### src/rtl/matrix_operand_store_if.sv
// Load stream and A/B read ports of the matrix operand store.
// slave = store side, master = host/DMA plus MAC unit side.
interface matrix_operand_store_if #(
  parameter int M                      = 2,
  parameter int K                      = 2,
  parameter int N                      = 2,
  parameter int DATA_WIDTH_INIT_MATRIX = 32
) ();
  localparam int DW  = DATA_WIDTH_INIT_MATRIX;
  localparam int MW  = $clog2(M);
  localparam int KW  = $clog2(K);
  localparam int NW  = $clog2(N);

  logic          load_start;
  logic          load_valid;
  logic [DW-1:0] load_data;
  logic          load_ready;
  logic          load_done;
  logic          operands_valid;

  logic          matrix_a_re;
  logic [MW-1:0] row_addr_a;
  logic [KW-1:0] col_addr_a;
  logic          matrix_b_re;
  logic [KW-1:0] row_addr_b;
  logic [NW-1:0] col_addr_b;
  logic [DW-1:0] data_in_a;
  logic [DW-1:0] data_in_b;
  logic          data_a_valid;
  logic          data_b_valid;
  logic          rd_err;

  modport slave (
    input  load_start, load_valid, load_data,
    input  matrix_a_re, row_addr_a, col_addr_a,
    input  matrix_b_re, row_addr_b, col_addr_b,
    output load_ready, load_done, operands_valid,
    output data_in_a, data_in_b, data_a_valid, data_b_valid, rd_err
  );

  modport master (
    output load_start, load_valid, load_data,
    output matrix_a_re, row_addr_a, col_addr_a,
    output matrix_b_re, row_addr_b, col_addr_b,
    input  load_ready, load_done, operands_valid,
    input  data_in_a, data_in_b, data_a_valid, data_b_valid, rd_err
  );
endinterface

### src/rtl/matrix_operand_store.sv
// Operand memory for the matrix MAC: row-major A then B load stream,
// two independent read ports with one-cycle registered latency.
module matrix_operand_store #(
  parameter int M                      = 2,
  parameter int K                      = 2,
  parameter int N                      = 2,
  parameter int DATA_WIDTH_INIT_MATRIX = 32
) (
  input  logic                   clk,
  input  logic                   reset,
  matrix_operand_store_if.slave  bus
);
  localparam int DW      = DATA_WIDTH_INIT_MATRIX;
  localparam int A_WORDS = M * K;
  localparam int B_WORDS = K * N;
  localparam int AAW     = $clog2(A_WORDS);
  localparam int BAW     = $clog2(B_WORDS);
  localparam int DMAX    = (M > K) ? ((M > N) ? M : N) : ((K > N) ? K : N);
  localparam int CW      = $clog2(DMAX);

  typedef enum logic [1:0] {IDLE, LOAD_A, LOAD_B, READY} state_t;

  state_t        state, state_nxt;
  logic [CW-1:0] wr_row, wr_col, wr_row_nxt, wr_col_nxt;
  logic [DW-1:0] mem_a [A_WORDS];
  logic [DW-1:0] mem_b [B_WORDS];

  logic           start_load, wr_a, wr_b, col_last, row_last;
  int             col_max, row_max;
  logic [AAW-1:0] wa_addr, ra_addr;
  logic [BAW-1:0] wb_addr, rb_addr;
  logic           rd_ok_a, rd_ok_b, rd_bad;

  // Counter limits follow whichever matrix is being written.
  always_comb begin
    col_max = (state == LOAD_B) ? N - 1 : K - 1;
    row_max = (state == LOAD_B) ? K - 1 : M - 1;
  end

  assign col_last = (int'(wr_col) == col_max);
  assign row_last = (int'(wr_row) == row_max);

  always_comb begin
    state_nxt      = state;
    wr_row_nxt     = wr_row;
    wr_col_nxt     = wr_col;
    start_load     = 1'b0;
    wr_a           = 1'b0;
    wr_b           = 1'b0;
    bus.load_ready = 1'b0;
    bus.load_done  = 1'b0;
    case (state)
      IDLE, READY: begin
        if (bus.load_start) begin
          state_nxt  = LOAD_A;
          start_load = 1'b1;
          wr_row_nxt = '0;
          wr_col_nxt = '0;
        end
      end
      LOAD_A, LOAD_B: begin
        bus.load_ready = 1'b1;
        if (bus.load_valid) begin
          wr_a = (state == LOAD_A);
          wr_b = (state == LOAD_B);
          if (col_last) begin
            wr_col_nxt = '0;
            wr_row_nxt = wr_row + 1'b1;
          end else begin
            wr_col_nxt = wr_col + 1'b1;
          end
          if (col_last && row_last) begin
            wr_row_nxt = '0;
            wr_col_nxt = '0;
            if (state == LOAD_A) begin
              state_nxt = LOAD_B;
            end else begin
              state_nxt     = READY;
              bus.load_done = 1'b1;
            end
          end
        end
      end
      default: state_nxt = IDLE;
    endcase
  end

  assign wa_addr = AAW'(int'(wr_row) * K + int'(wr_col));
  assign wb_addr = BAW'(int'(wr_row) * N + int'(wr_col));
  assign ra_addr = AAW'(int'(bus.row_addr_a) * K + int'(bus.col_addr_a));
  assign rb_addr = BAW'(int'(bus.row_addr_b) * N + int'(bus.col_addr_b));

  // Reads are served only once both matrices are complete and in range.
  assign rd_ok_a = bus.operands_valid && (int'(bus.row_addr_a) < M) && (int'(bus.col_addr_a) < K);
  assign rd_ok_b = bus.operands_valid && (int'(bus.row_addr_b) < K) && (int'(bus.col_addr_b) < N);
  assign rd_bad  = (bus.matrix_a_re && !rd_ok_a) || (bus.matrix_b_re && !rd_ok_b);

  always_ff @(posedge clk) begin
    if (reset) begin
      state              <= IDLE;
      wr_row             <= '0;
      wr_col             <= '0;
      bus.operands_valid <= 1'b0;
      bus.data_in_a      <= '0;
      bus.data_in_b      <= '0;
      bus.data_a_valid   <= 1'b0;
      bus.data_b_valid   <= 1'b0;
      bus.rd_err         <= 1'b0;
    end else begin
      state              <= state_nxt;
      wr_row             <= wr_row_nxt;
      wr_col             <= wr_col_nxt;
      bus.operands_valid <= start_load ? 1'b0 : (bus.load_done | bus.operands_valid);
      bus.data_a_valid   <= bus.matrix_a_re && rd_ok_a;
      bus.data_b_valid   <= bus.matrix_b_re && rd_ok_b;
      bus.data_in_a      <= (bus.matrix_a_re && rd_ok_a) ? mem_a[ra_addr] : '0;
      bus.data_in_b      <= (bus.matrix_b_re && rd_ok_b) ? mem_b[rb_addr] : '0;
      // A bad read in the same cycle as a restart still flags.
      bus.rd_err         <= (bus.rd_err & ~start_load) | rd_bad;
    end
  end

  // Storage is not reset; operands_valid gates every read.
  always_ff @(posedge clk) begin
    if (wr_a && !reset) mem_a[wa_addr] <= bus.load_data;
    if (wr_b && !reset) mem_b[wb_addr] <= bus.load_data;
  end
endmodule

### src/flat_wrapper.sv
// flat-port wrapper written by rule: the top's interface ports become plain ports
module matrix_operand_store_flat 
#(
  parameter int M                      = 2,
  parameter int K                      = 2,
  parameter int N                      = 2,
  parameter int DATA_WIDTH_INIT_MATRIX = 32
)
  (clk, reset, bus_load_start, bus_load_valid, bus_load_data, bus_matrix_a_re, bus_row_addr_a, bus_col_addr_a, bus_matrix_b_re, bus_row_addr_b, bus_col_addr_b, bus_load_ready, bus_load_done, bus_operands_valid, bus_data_in_a, bus_data_in_b, bus_data_a_valid, bus_data_b_valid, bus_rd_err);
  matrix_operand_store_if #(.M(M), .K(K), .N(N), .DATA_WIDTH_INIT_MATRIX(DATA_WIDTH_INIT_MATRIX)) bus_i ();
  input  logic clk;
  input  logic reset;
  input wire logic [$bits(bus_i.load_start)-1:0] bus_load_start;
  input wire logic [$bits(bus_i.load_valid)-1:0] bus_load_valid;
  input wire logic [$bits(bus_i.load_data)-1:0] bus_load_data;
  input wire logic [$bits(bus_i.matrix_a_re)-1:0] bus_matrix_a_re;
  input wire logic [$bits(bus_i.row_addr_a)-1:0] bus_row_addr_a;
  input wire logic [$bits(bus_i.col_addr_a)-1:0] bus_col_addr_a;
  input wire logic [$bits(bus_i.matrix_b_re)-1:0] bus_matrix_b_re;
  input wire logic [$bits(bus_i.row_addr_b)-1:0] bus_row_addr_b;
  input wire logic [$bits(bus_i.col_addr_b)-1:0] bus_col_addr_b;
  output wire logic [$bits(bus_i.load_ready)-1:0] bus_load_ready;
  output wire logic [$bits(bus_i.load_done)-1:0] bus_load_done;
  output wire logic [$bits(bus_i.operands_valid)-1:0] bus_operands_valid;
  output wire logic [$bits(bus_i.data_in_a)-1:0] bus_data_in_a;
  output wire logic [$bits(bus_i.data_in_b)-1:0] bus_data_in_b;
  output wire logic [$bits(bus_i.data_a_valid)-1:0] bus_data_a_valid;
  output wire logic [$bits(bus_i.data_b_valid)-1:0] bus_data_b_valid;
  output wire logic [$bits(bus_i.rd_err)-1:0] bus_rd_err;
  assign bus_i.load_start = bus_load_start;
  assign bus_i.load_valid = bus_load_valid;
  assign bus_i.load_data = bus_load_data;
  assign bus_i.matrix_a_re = bus_matrix_a_re;
  assign bus_i.row_addr_a = bus_row_addr_a;
  assign bus_i.col_addr_a = bus_col_addr_a;
  assign bus_i.matrix_b_re = bus_matrix_b_re;
  assign bus_i.row_addr_b = bus_row_addr_b;
  assign bus_i.col_addr_b = bus_col_addr_b;
  assign bus_load_ready = bus_i.load_ready;
  assign bus_load_done = bus_i.load_done;
  assign bus_operands_valid = bus_i.operands_valid;
  assign bus_data_in_a = bus_i.data_in_a;
  assign bus_data_in_b = bus_i.data_in_b;
  assign bus_data_a_valid = bus_i.data_a_valid;
  assign bus_data_b_valid = bus_i.data_b_valid;
  assign bus_rd_err = bus_i.rd_err;
  matrix_operand_store #(.M(M), .K(K), .N(N), .DATA_WIDTH_INIT_MATRIX(DATA_WIDTH_INIT_MATRIX)) u_core (.clk(clk), .reset(reset), .bus(bus_i));
endmodule
### config.mk
export PLATFORM = asap7
export DESIGN_NAME = matrix_operand_store_flat
export DESIGN_NICKNAME = d
export VERILOG_FILES = /design/src/rtl/matrix_operand_store_if.sv /design/src/rtl/matrix_operand_store.sv /design/src/flat_wrapper.sv
export SDC_FILE = /design/constraint.sdc
export NUM_CORES = 1
export LEC_CHECK = 0
export BUFFER_PORTS_ARGS = -buffer_cell BUFx4_ASAP7_75t_R
export CAP_MARGIN = 20
export CELL_PAD_IN_SITES_DETAIL_PLACEMENT = 1
export CELL_PAD_IN_SITES_GLOBAL_PLACEMENT = 2
export CORE_ASPECT_RATIO = 0.9
export CORE_MARGIN = 2.5
export CORE_UTILIZATION = 43
export CORNER = BC
export CTS_CLUSTER_SIZE = 8
export DETAILED_ROUTE_END_ITERATION = 12
export GPL_ROUTABILITY_DRIVEN = 0
export PLACE_DENSITY = 0.83
export REMOVE_ABC_BUFFERS = 1
export SLEW_MARGIN = 30
export SYNTH_ARGS = -nofsm -noshare
export SYNTH_HDL_FRONTEND = slang
export SYNTH_SLANG_ARGS = --single-unit
export TNS_END_PERCENT = 50
### constraint.sdc
# times in ps, capacitances in fF
create_clock -name clk -period 370 [get_ports clk]
set_input_delay 37 -clock clk [delete_from_list [all_inputs] [get_ports clk]]
set_output_delay 37 -clock clk [all_outputs]
set_load 10 [all_outputs]
### Word level (Yosys, flattened, before mapping)

Memory sizes are Yosys's and may differ from the RTL's. A register that Yosys moved wholly into a read port is not among the register bits.
Index checks and enable logic that the tools add are counted.

| word-level totals | value |
|---|---|
| bits in registers | 8 |
| memory bits (writable) | 256 |
| input bits | 42 |
| memories kept | 2 |

Memory list:

| memory | depth | width | read ports | clocked after Yosys merged registers in | wr ports | RTL line | RTL |
|---|---|---|---|---|---|---|---|
| u_core.mem_a | 4 | 32 | 1 | 1 | 1 | matrix_operand_store.sv:25 | `logic [DW-1:0] mem_a [A_WORDS];` |
| u_core.mem_b | 4 | 32 | 1 | 1 | 1 | matrix_operand_store.sv:26 | `logic [DW-1:0] mem_b [B_WORDS];` |

| operators by class | value |
|---|---|
| $add $sub $neg | 5 |
| equal/unequal tests | 7 |
| mux-type cells | 29 |
| bitwise operators | 6 |
| reductions and logical operators | 19 |

Operator list:

| kind | count |
|---|---|
| two-way mux 1 bit | 23 |
| OR reduction 2 bit | 5 |
| logical AND 1 bit | 7 |
| adder 2 x 1 -> 2 bit | 3 |
| two-way mux 2 bit | 3 |
| AND reduction 3 bit | 2 |
| == test 2 bit, second input constant | 2 |
| inequality test 2 bit, second input constant | 2 |
| case mux 1 bit (2 select lines) | 2 |
| case mux 2 bit (2 select lines) | 1 |
| inequality test 3 x 1 -> 1 bit, second input constant | 1 |
| inverter 1 bit | 3 |
| adder 1 bit, second input constant | 2 |
| == test 2 x 1 -> 1 bit, second input constant | 1 |
| logical NOT 1 bit | 2 |
| logical NOT 2 bit | 1 |
| inequality test 2 x 1 -> 1 bit, second input constant | 1 |
| OR 1 bit | 2 |
| AND reduction 2 bit | 1 |
| AND 1 bit | 1 |
| logical OR 1 bit | 1 |

### Logic depth before layout (Yosys ltp)

Gate-level depths: netlist of run 1.

| logic depth | value |
|---|---|
| word-level depth | 6 |
| depth in mapped cells | 7 |

### Worst setup path before layout of run 1

OpenSTA, ideal clock, no wires.

| timing path | value |
|---|---|
| path type | flip-flop to flip-flop |
| start | register u_core.state[0] |
| end | register u_core.bus.rd_err (netlist name) |
| data arrival time | 164.9 ps |
| data required time | 359.9 ps |
| setup slack | 195.0 ps |
| cell stages (with the launch flop) | 6 |
| path buffers | 1 |
| period minus slack after synthesis | 175.0 ps |
| cell sequence | DFFHQNx1 > BUFx4f > XNOR2x2 > INVx1 > OR3x1 > OA211x2 |

| on the way | value |
|---|---|
| cells in the longest elaborated chain, start to end | 6 |
| elaborated cells on any way between the ends | 7 |
| those cells by class | eq/ne: 1; mux: 1; bitwise: 3; reduce/logical: 2 |

Ends and longest elaborated chain:

| item | RTL line | RTL |
|---|---|---|
| from (decl) | matrix_operand_store.sv:23 | `state_t state, state_nxt;` |
| from (signal assigned) | matrix_operand_store.sv:110 | `state <= state_nxt;` |
| == test 2 bit / logical NOT 2 bit (equally long branches) | matrix_operand_store.sv:52 | `case (state)` |
| OR reduction 2 bit * | matrix_operand_store.sv:52 |  |
| two-way mux 1 bit * | matrix_operand_store.sv:52 |  |
| inverter 1 bit * | matrix_operand_store.sv:119 | `bus.rd_err <= (bus.rd_err & ~start_load) \| rd_bad;` |
| AND 1 bit * | matrix_operand_store.sv:119 |  |
| OR 1 bit * | matrix_operand_store.sv:119 |  |

Mark *: on every way between the ends. The rest lies on a longest branch, timed or not.
A chain may end at the register's enable or synchronous reset.

### Final worst setup path of run 1

| timing path | value |
|---|---|
| start | register u_core.state[1] |
| end | memory u_core.mem_b[1][26] in the netlist's numbering |

| on the way | value |
|---|---|
| cells in the longest elaborated chain, start to end | 6 |
| elaborated cells on any way between the ends | 8 |
| those cells by class | eq/ne: 2; mux: 4; reduce/logical: 2 |

Ends and longest elaborated chain:

| item | RTL line | RTL |
|---|---|---|
| == test 2 bit / == test 2 x 1 -> 1 bit (equally long branches) | matrix_operand_store.sv:52, matrix_operand_store.sv:65 |  |
| two-way mux 1 bit / OR reduction 2 bit (equally long branches) | matrix_operand_store.sv:63, matrix_operand_store.sv:52 |  |
| two-way mux 1 bit * | matrix_operand_store.sv:52 |  |
| logical AND 1 bit * | matrix_operand_store.sv:126 | `if (wr_b && !reset) mem_b[wb_addr] <= bus.load_data;` |
| two-way mux 1 bit * | matrix_operand_store.sv:126 |  |
| two-way mux 1 bit (not written as such) * | matrix_operand_store.sv:126 |  |
| to (decl) | matrix_operand_store.sv:26 |  |

Marks and branches as above.

==> metrics, run 1 <==
setup violators final 0; fin area around 230 sq um; Rel. slew slack approximately a third; Area Overhead vs Synth 13.18%; DR vias about 13000; Post-DRT Antenna Nets 0; critical path capture point type flop; Pwr per Cell Area 15490 nW/um^2; Synth Register Bits approximately 330; dpl hpwl 2694 microns; Worst Skew roughly 7.3 ps; PnR Total Power 0.003543 W; Crit path max-delay family simple AND/OR/NAND/NOR gates; Buffers & Inverters on Critical Path 1; nets 1766; startpoint types flop; placed cell area ~210 sq um; grt M4 use about 2.5%; Diodes inserted 0; part of the Yosys area used for sequential elements between 40% and 50%; final hold vios 0; H-tree levels 2; via/cell ratio a little under 7; fmax 3.403 GHz; Arr. time, crit path between 300 and 400 ps; # IOs between 100 and 150; IR drop worst, VDD 4577 uV; Cells after Synth between 1500 and 2000; flop2flop setup slack 76 ps; final wirelength 4340 microns; row cnt between 70 and 80; HP Start bus_load_data[12]; cell at the slowest stage of the critical path NAND2x1; Max Slew Vio Count 0; CP cell instances INVx1, AND2x2, NAND2x1, AO21x1; first-pass GRT wire length roughly 6700 microns; Initial Utilization 43.79%; Die X ~28 microns; largest net degree at the start of global routing 62; Tmin final between 200 and 300 ps; port bufs around 110; hold depth 3; CTS tree built; WP data required approximately 430 ps; vias in the first global route around 13000; post_cts resized 0; final worst path period share roughly four fifths; core footprint ~460 sq um; R2R cell count 4; worst skew pair latency 71 ps; leakage roughly 150 nW; M3 GRT Util between 10% and 20%; DRC viols 0; CTS Buf Count 46; die height approximately 26 microns; CP peak stage delay ~100 ps; CTS sink count roughly 330; r2r endpoint u_core.mem_b[1][26]; Post-Syn Area ~200 sq um; status complete, no violations; fillcell total 3033; Root Driver BUFx8; R2R Path Start u_core.state[1]; Distinct cells, synth 26; Iter 0 DRT Violations ~240; CP max FO 33; CTS Buffer Depth 3; RSZ-0062 raised after global routing false; Clock Pin Slew Worst Setup and Hold Paths between 8 and 9 ps; Worst Hold Path EP u_core.mem_b[2][12]; M2 Resource Use GR roughly 17%; GRT Max-Usage Layer M2; grt total ovfl 0; setup_tns 0 ps; worst setup path category reg2reg; Routed WL per cell approximately 2.3 microns; MaxCap Viol Count 0; Tightest Hold Check Type in2reg; Slew @ Worst Pin 218.1 ps; synth warn 1; GRT Total Usage 7.275%; die area 711.9 sq um; first-pass iteration count of the detailed router 4; Avg Inst Size Synth 0.1276 sq um; share of cells above drive strength 1 28.93%
flip-flops by register name (all words and copies together), names as in the netlist, 2 cells and up:
signal                count
u_core.mem_b            128
u_core.bus.data_in_a     32
u_core.state              2
u_core.bus.data_in_b     32
u_core.mem_a            128
cells in the final DEF, fill, tap and decap left out, types with 4 or more instances in the layout:
master    Yosys  routed
AO21x1      232     232
OA21x2       66      66
AND3x1       66      66
BUFx3        21      14
BUFx2        63      72
DFFHQNx1    328     328
INVx1       267     267
AND5x2        4       4
BUFx16f       0      44
NOR2x1      194     194
OA211x2     131     131
BUFx6f       14       7
AND4x2        2       4
AO21x2       28      28
OR3x1         4       4
AND2x2        5       5
NAND2x1     132     132
BUFx4         0     111
BUFx8         0       5
what timing repair did:
action | in CTS | in global routing
setup buffers | 0 | 0
hold buffers | 66 | 6
hold endpoints to repair | 259 | 7
stage by stage:
stage               hold slack, ps  util, %  cells  worst slack [ps]
finish                       3.587    49.55   1875             76.10
CTS                        0.01735    49.46   1869             80.06
global route               0.02170    49.55   1875             62.69
global placement             47.71    45.17   1754             86.04
detailed placement           47.43    45.17   1754             81.44
floorplan                    31.73        -   1472             67.54
cell usage after synthesis, drive strengths merged:
cell type	instances	share of area, %
DFFHQN	328	47
INV	269	5.8
AO21	260	11
NOR2	195	8.5
NAND2	132	5.7
OA211	131	7.6
BUF	111	5.7
AND3	66	2.9
OA21	66	3.3
AND2	7	0.36
AND4	5	0.27
AND5	4	0.58
OR3	4	0.17
AOI21	2	0.12
OA22	1	0.072
OR2	1	0.043
XNOR2	1	0.079
cells by family (layout without fill, tap and decap cells):
kind of cell / Yosys count / in the layout / share of synthesized area, %
AO/OA/AOI/OAI: 460 / 460 / 22.54
XOR/XNOR: 1 / 1 / 0.07938
buffers and inverters: 380 / 522 / 11.57
flip-flops: 328 / 328 / 47.34
AND/OR/NAND/NOR: 414 / 414 / 18.47
layer usage:
layer / wire, microns / part of all wire [%] / up-vias
M1: - / - / 5334
M5: 130 / 3.0 / 0
M6: 0 / 0 / 0
M7: 0 / 0 / -
M4: 324 / 7.5 / 122
M2: 1908 / 44 / 7011
M3: 1977 / 46 / 415
area by class of cell:
cell class | count | area (sq um) | share of cell area, %
clock buffer | 49 | 14.99 | 6.554
inverter | 269 | 11.80 | 5.158
multi-input combinational | 875 | 83.05 | 36.32
sequential | 328 | 95.64 | 41.83
tap | 150 | 4.374 | 1.913
timing repair buffer | 204 | 18.82 | 8.231
worst reg2reg max path, delay by kind of cell (launching register included):
kind	cells	stage delay (ps)
simple gates	2	161
flops	1	60
compound gates	1	35
buf+inv	1	23
power breakdown:
group	switching, W	total [W]	internal, W
Sequential	0.0000535	0.00153	0.00147
Combinational	0.000137	0.000304	0.000166
Clock	0.000574	0.00171	0.00114
how the worst max path moves through the flow:
| stage | from | to | slack [ps] | cells after the start |
|---|---|---|---|---|
| finish | u_core.state[1] | u_core.mem_b[1][26] | 76 | 4 |
| global route | u_core.state[1] | u_core.mem_b[1][26] | 63 | 4 |
| CTS | u_core.state[1] | u_core.mem_b[1][15] | 80 | 4 |
| detailed placement | u_core.state[1] | u_core.mem_b[1][15] | 81 | 4 |
| global placement | reset | u_core.mem_b[1][13] | 86 | 5 |
| floorplan | u_core.state[1] | u_core.mem_a[1][0] | 68 | 4 |
Note: power is estimated with default switching activity, not from simulation.
==> run 2: changes to the inputs <==
CORE_UTILIZATION = 40   (was 43)
PLACE_DENSITY = 0.78   (was 0.83)
clock period = 300 ps   (was 370 ps; I/O delays follow)
==> run 2 against run 1 <==
  * Global-route usage increased by 0.090 points
  * Combinational power increased by 28%
  * Via count increased by 3.9%
  * Critical path type is now reg2out
  * Flip-flop and latch count unchanged
  * Die area increased by 6.1%
  * Final cell count increased by 2.7%
  * Count of clock-buffer cells in the layout unchanged
  * Critical path depth decreased by 1
  * Largest cell class unchanged
  * Clock power increased by 24%
  * Sequential power increased by 23%
==> metrics, run 2 (synthesis gave the netlist of run 1 again) <==
Setup Buffers After CTS 0 (unchanged); final wirelength 4708 microns (+8.5%); via/cell ratio 6.950 (+1.2%); Root Driver BUFx8; Area Overhead vs Synth 14.97%; GRT Total Usage 7.365% (+0.090 points); worst setup margin 52.16 ps (-23.94 ps); final hold vios 0 (unchanged); nets 1810 (+2.5%); DR vias 13380 (+3.9%); CTS sink count 328 (unchanged); R2R Path Start u_core.state[1]; largest net degree at the start of global routing 49 (-21%); DRC viols 0 (unchanged); status complete, no violations; CP max FO 8 (-76%); final cell count without fillers 1925 (+2.7%); flop2flop setup slack 73 ps (-4 ps); first-pass GRT wire length 7147 microns (+7.4%); fillcell total 3138 (+3.5%); Tmin final between 200 and 250 ps; RSZ-0062 raised after global routing false; final worst path period share about 83%; CTS Buffer Depth 3 (unchanged); Worst Setup SP u_core.state[1]; placed cell area 209.8 sq um (+0.66%); Die X 28.69 microns (+3.0%); first-pass iteration count of the detailed router 4 (unchanged); crit path capture bus_load_ready; setup_tns 0 ps (unchanged); MaxCap Viol Count 0 (unchanged); port bufs 111 (unchanged); Slew @ Worst Pin 189.3 ps (-28.76 ps); core footprint 498.1 sq um (+7.9%); fmax 4.035 GHz; row cnt 78 (+4.0%); WP data required 270 ps (-157 ps); Pwr per Cell Area 18910 nW/um^2 (+22%); share of cells above drive strength 1 30.70% (+1.8 points); leakage 155.7 nW (+1.8%); startpoint types flop; # IOs 112 (unchanged); Worst Skew 6.719 ps (-0.5684 ps); die area 755.1 sq um (+6.1%); Arr. time, crit path 218 ps (-133 ps); fin area 232.3 sq um (+1.6%); critical path capture point type primary output; CTS tree built; most common cell after layout, fill and taps aside DFFHQNx1; Diodes inserted 0 (unchanged); Largest regs u_core.mem_a (128), u_core.mem_b (128); vias in the first global route 12890 (+2.8%); Post-DRT Antenna Nets 0 (unchanged); dpl ws 80.85 ps (-0.5852 ps); most frequent cells in the layout DFFHQNx1 (328), INVx1 (267), AO21x1 (232), NOR2x1 (194), NAND2x1 (132); CTS Buf Count 46 (unchanged); worst skew pair latency 72 ps (about the same); Clock Pin Slew Worst Setup and Hold Paths 8 ps (about the same); IR drop worst, VDD 5919 uV (+29%); hold_ws 4.623 ps (+1.035 ps); r2r endpoint u_core.mem_b[0][20]; worst setup path category reg2out; H-tree levels 2 (unchanged); Tightest Hold Check Type in2reg; Routed WL per cell 2.446 microns (+5.7%); setup violators final 0 (unchanged); die height 26.32 microns (+3.0%); grt total ovfl 0 (unchanged); dpl hpwl 2854 microns (+5.9%); Max Slew Vio Count 0 (unchanged); Rel. slew slack 40.84% (+9.0 points); Iter 0 DRT Violations 277 (+14%); placed insts 1773 (+1.1%); R2R cell count 5 (+1); Initial Utilization 40.56% (-3.2 points)
[run 2: cell count changes in the layout (fill, tap and decap cells not counted)]
cell,delta
BUFx2,+31
BUFx3,+12
BUFx6f,+1
[run 2: routing by layer]
metal | GRT usage [%] | routed length [microns] | vias to the layer above
M7 | 0 | 0 | -
M6 | 0 | 0 | 0
M5 | 1.539 | 132 | 0
M4 | 2.358 | 339 | 129
M3 | 14.73 | 2190 | 465
M2 | 17.14 | 2046 | 7362
M1 | - | - | 5422
[run 2: area by class of cell]
| type | instances | area, sq um | share of cell area [%] |
|---|---|---|---|
| sequential | 328 | 95.64 | 41.17 |
| multi-input combinational | 875 | 83.05 | 35.75 |
| timing repair buffer | 248 | 22.28 | 9.590 |
| clock buffer | 49 | 14.99 | 6.452 |
| inverter | 269 | 11.80 | 5.078 |
| tap | 156 | 4.549 | 1.958 |
[run 2: power breakdown]
group	leakage, nW	switching (W)	internal [W]	total (W)
Combinational	92.9	0.000177	0.000211	0.000388
Sequential	47.7	0.0000662	0.00181	0.00188
Clock	15.1	0.000717	0.00141	0.00212
[run 2: critical path: stages (launching register included)]
cell      delay, ps
DFFHQNx1         61
XNOR2x2          38
INVx1            15
BUFx4            28
[run 2: stage by stage]
| stage | utilization [%] | power, W |
|---|---|---|
| after detailed placement | 42.12 | 0.002274 |
| after global placement | 42.12 | 0.002271 |
| after floorplan | - | 0.002169 |
| final | 46.64 | 0.004393 |
| after global routing | 46.64 | 0.004497 |
| after CTS | 46.64 | 0.004416 |
[run 2: repair_timing]
item | CTS | global route
hold endpoints to repair | 261 | 0
hold buffers | 103 | 0
resized for setup | 0 | 0
[run 2: worst min path at each step]
| stage | from | endpoint | cells after the start |
|---|---|---|---|
| finish | reset | u_core.wr_col | 4 |
| global route | bus_load_start | u_core.bus.operands_valid | 4 |
| CTS | bus_load_start | u_core.bus.operands_valid | 4 |
| detailed placement | reset | u_core.wr_row | 2 |
| global placement | reset | u_core.wr_row | 2 |
| floorplan | reset | u_core.wr_row | 1 |
==> run 3: changes to the inputs <==
CORE_UTILIZATION = 36   (was 40)
PLACE_DENSITY = 0.74   (was 0.78)
clock period = 218 ps   (was 300 ps; I/O delays follow)
==> run 3 against run 2 <==
  * Combinational power is 41% higher
  * Worst hold slack worse by 1.4 ps
  * Worst setup slack worse by 51 ps
  * Sequential share of layout area is 0.87 points lower
  * Flip-flop and latch count stayed put
  * Routed wire length is 0.68% lower
  * Count of clock-buffer cells in the layout is 3 lower
  * Critical path depth is 1 higher
  * First-iteration DRC count is 6.5% higher
==> metrics, run 3 (synthesis gave the netlist of run 1 again) <==
status complete, no violations; R2R Path Start u_core.state[1]; PnR Total Power 0.005993 W (+36%); Routed WL per cell 2.362 microns (-3.4%); startpoint types flop; Initial Utilization 36.66% (-3.9 points); GRT Total Usage 6.750% (-0.62 points); DRC viols 0 (unchanged); first-pass GRT wire length 7160 microns (+0.18%); RSZ-0062 raised after global routing true; fmax roughly 4.6 GHz; WP data required 196 ps (-74 ps); core footprint 551.2 sq um (+11%); Clock Pin Slew Worst Setup and Hold Paths 8 ps (about the same); H-tree levels 2 (unchanged); first-pass iteration count of the detailed router 4 (unchanged); Rel. slew slack 70.88% (+30 points); CP max FO 3 (-5); DR vias 13460 (+0.63%); Largest regs u_core.mem_a (128), u_core.mem_b (128); CTS sink count 328 (unchanged); largest net degree at the start of global routing 47 (-4.1%); CP cell instances BUFx6f, NOR2x2, AND4x1, BUFx6f; fin area 237.5 sq um (+2.2%); grt total ovfl 0 (unchanged); IR drop worst, VDD 7918 uV (+34%); Post-DRT Antenna Nets 0 (unchanged); M2 WL 2074 microns (+1.4%); Max Slew Vio Count 0 (unchanged); vias in the first global route 13100 (+1.6%); critical path capture point type primary output; setup violators final 0 (unchanged); Tightest Hold Check Type in2reg; final hold vios 0 (unchanged); final cell count without fillers 1980 (+2.9%); HP Start bus_load_data[2]; CP peak stage delay 46 ps (-15 ps); Tmin final between 200 and 250 ps; worst setup path category reg2out; leakage 162.4 nW (+4.3%); worst skew pair latency 75 ps (+3 ps); fillcell total 3368 (+7.3%); Pwr per Cell Area 25240 nW/um^2 (+33%); Worst Setup SP u_core.state[1]; DR WL M3 2163 microns (-1.2%); Worst Skew 7.860 ps (+1.141 ps); placed insts 1791 (+1.0%); Diodes inserted 0 (unchanged); die area 823.5 sq um (+9.0%); Slew @ Worst Pin 93.17 ps (-96.14 ps); nets 1857 (+2.6%); most frequent cells in the layout DFFHQNx1 (324), INVx1 (265), AO21x1 (232), NOR2x1 (190), NAND2x1 (132); CTS tree built; dpl hpwl 3006 microns (+5.3%); wire length on M4 287 microns (-15%); die height 27.48 microns (+4.4%); port bufs 111 (unchanged); Die X 29.97 microns (+4.5%); most common cell after layout, fill and taps aside DFFHQNx1; MaxCap Viol Count 0 (unchanged); CTS Buffer Depth 3 (unchanged); Root Driver BUFx8; final wirelength 4676 microns (-0.68%); row cnt 82 (+5.1%); Arr. time, crit path 195 ps (-22 ps); final worst path period share about 100%; via/cell ratio 6.799 (-2.2%); most frequent CP cell BUFx6f; placed cell area 211.6 sq um (+0.86%); Area Overhead vs Synth 17.52%; Iter 0 DRT Violations 295 (+6.5%); cell at the slowest stage of the critical path DFFHQNx2; share of cells above drive strength 1 33.04% (+2.3 points); CTS Buf Count 46 (unchanged); # IOs 112 (unchanged)
==> run 3: cell count changes in the layout (fill, tap and decap cells not counted), sizes merged <==
cell / before / now
INV: 269 / 271
CKINVDC: 0 / 1
BUF: 297 / 341
==> run 3: final timing paths <==
kind / endpoint / slack [ps] / depth (start not counted)
setup / recovery: bus_load_done / 0.8 / 4
hold reg to reg: u_core.mem_b[1][19] / 48 / 2
setup reg to reg: u_core.mem_b[3][8] / 7 / 8
hold / removal: u_core.mem_b[0][2] / 3 / 4
==> run 3: power breakdown <==
group          internal [W]  leakage (nW)  switching [W]
clock               0.00184          14.6        0.00102
combinational      0.000303          99.9       0.000243
sequential          0.00250          47.9      0.0000903
==> run 3: cell type report <==
cell class              count  area, sq um  area share (%)
repair buffers            295        27.15           11.43
clock inverters             3       0.6707          0.2825
multi-input cells         875        83.28           35.07
flip-flops and latches    328        95.70           40.30
inverters                 269        11.84           4.986
clock buffers              46        14.03           5.907
well taps                 164        4.782           2.014
==> run 3: per-stage QoR <==
| step | setup TNS, ps | hold slack [ps] | utilization (%) | worst slack (ps) |
|---|---|---|---|---|
| after CTS | -4.920 | 1.019 | 42.90 | -4.920 |
| after global placement | 0 | 36.72 | 38.39 | 22.63 |
| after detailed placement | 0 | 36.63 | 38.39 | 20.17 |
| after global routing | -8.535 | 2.412 | 43.08 | -7.348 |
| after floorplan | -7713 | 16.53 | - | -84.46 |
| final | 0 | 3.194 | 43.08 | 0.7690 |
==> run 3: per-layer routing <==
layer	share of wire (%)	GRT usage (%)
M3	46	13.31
M5	3.2	1.822
M4	6.1	1.931
M6	0	0
M2	44	15.74
M7	0	0
==> run 3: what timing repair did <==
item	CTS	global route
pin swaps	2	2
hold endpoints to repair	267	0
setup buffers	5	5
hold buffers	131	0
gates resized for setup	10	9
endpoints found under the setup margin	2	16
==> run 3: worst max-delay path: cells and delay by family, from the launching register on <==
| kind | cells | cell delay [ps] |
|---|---|---|
| flops | 1 | 46 |
| buf+inv | 2 | 36 |
| simple gates | 2 | 36 |
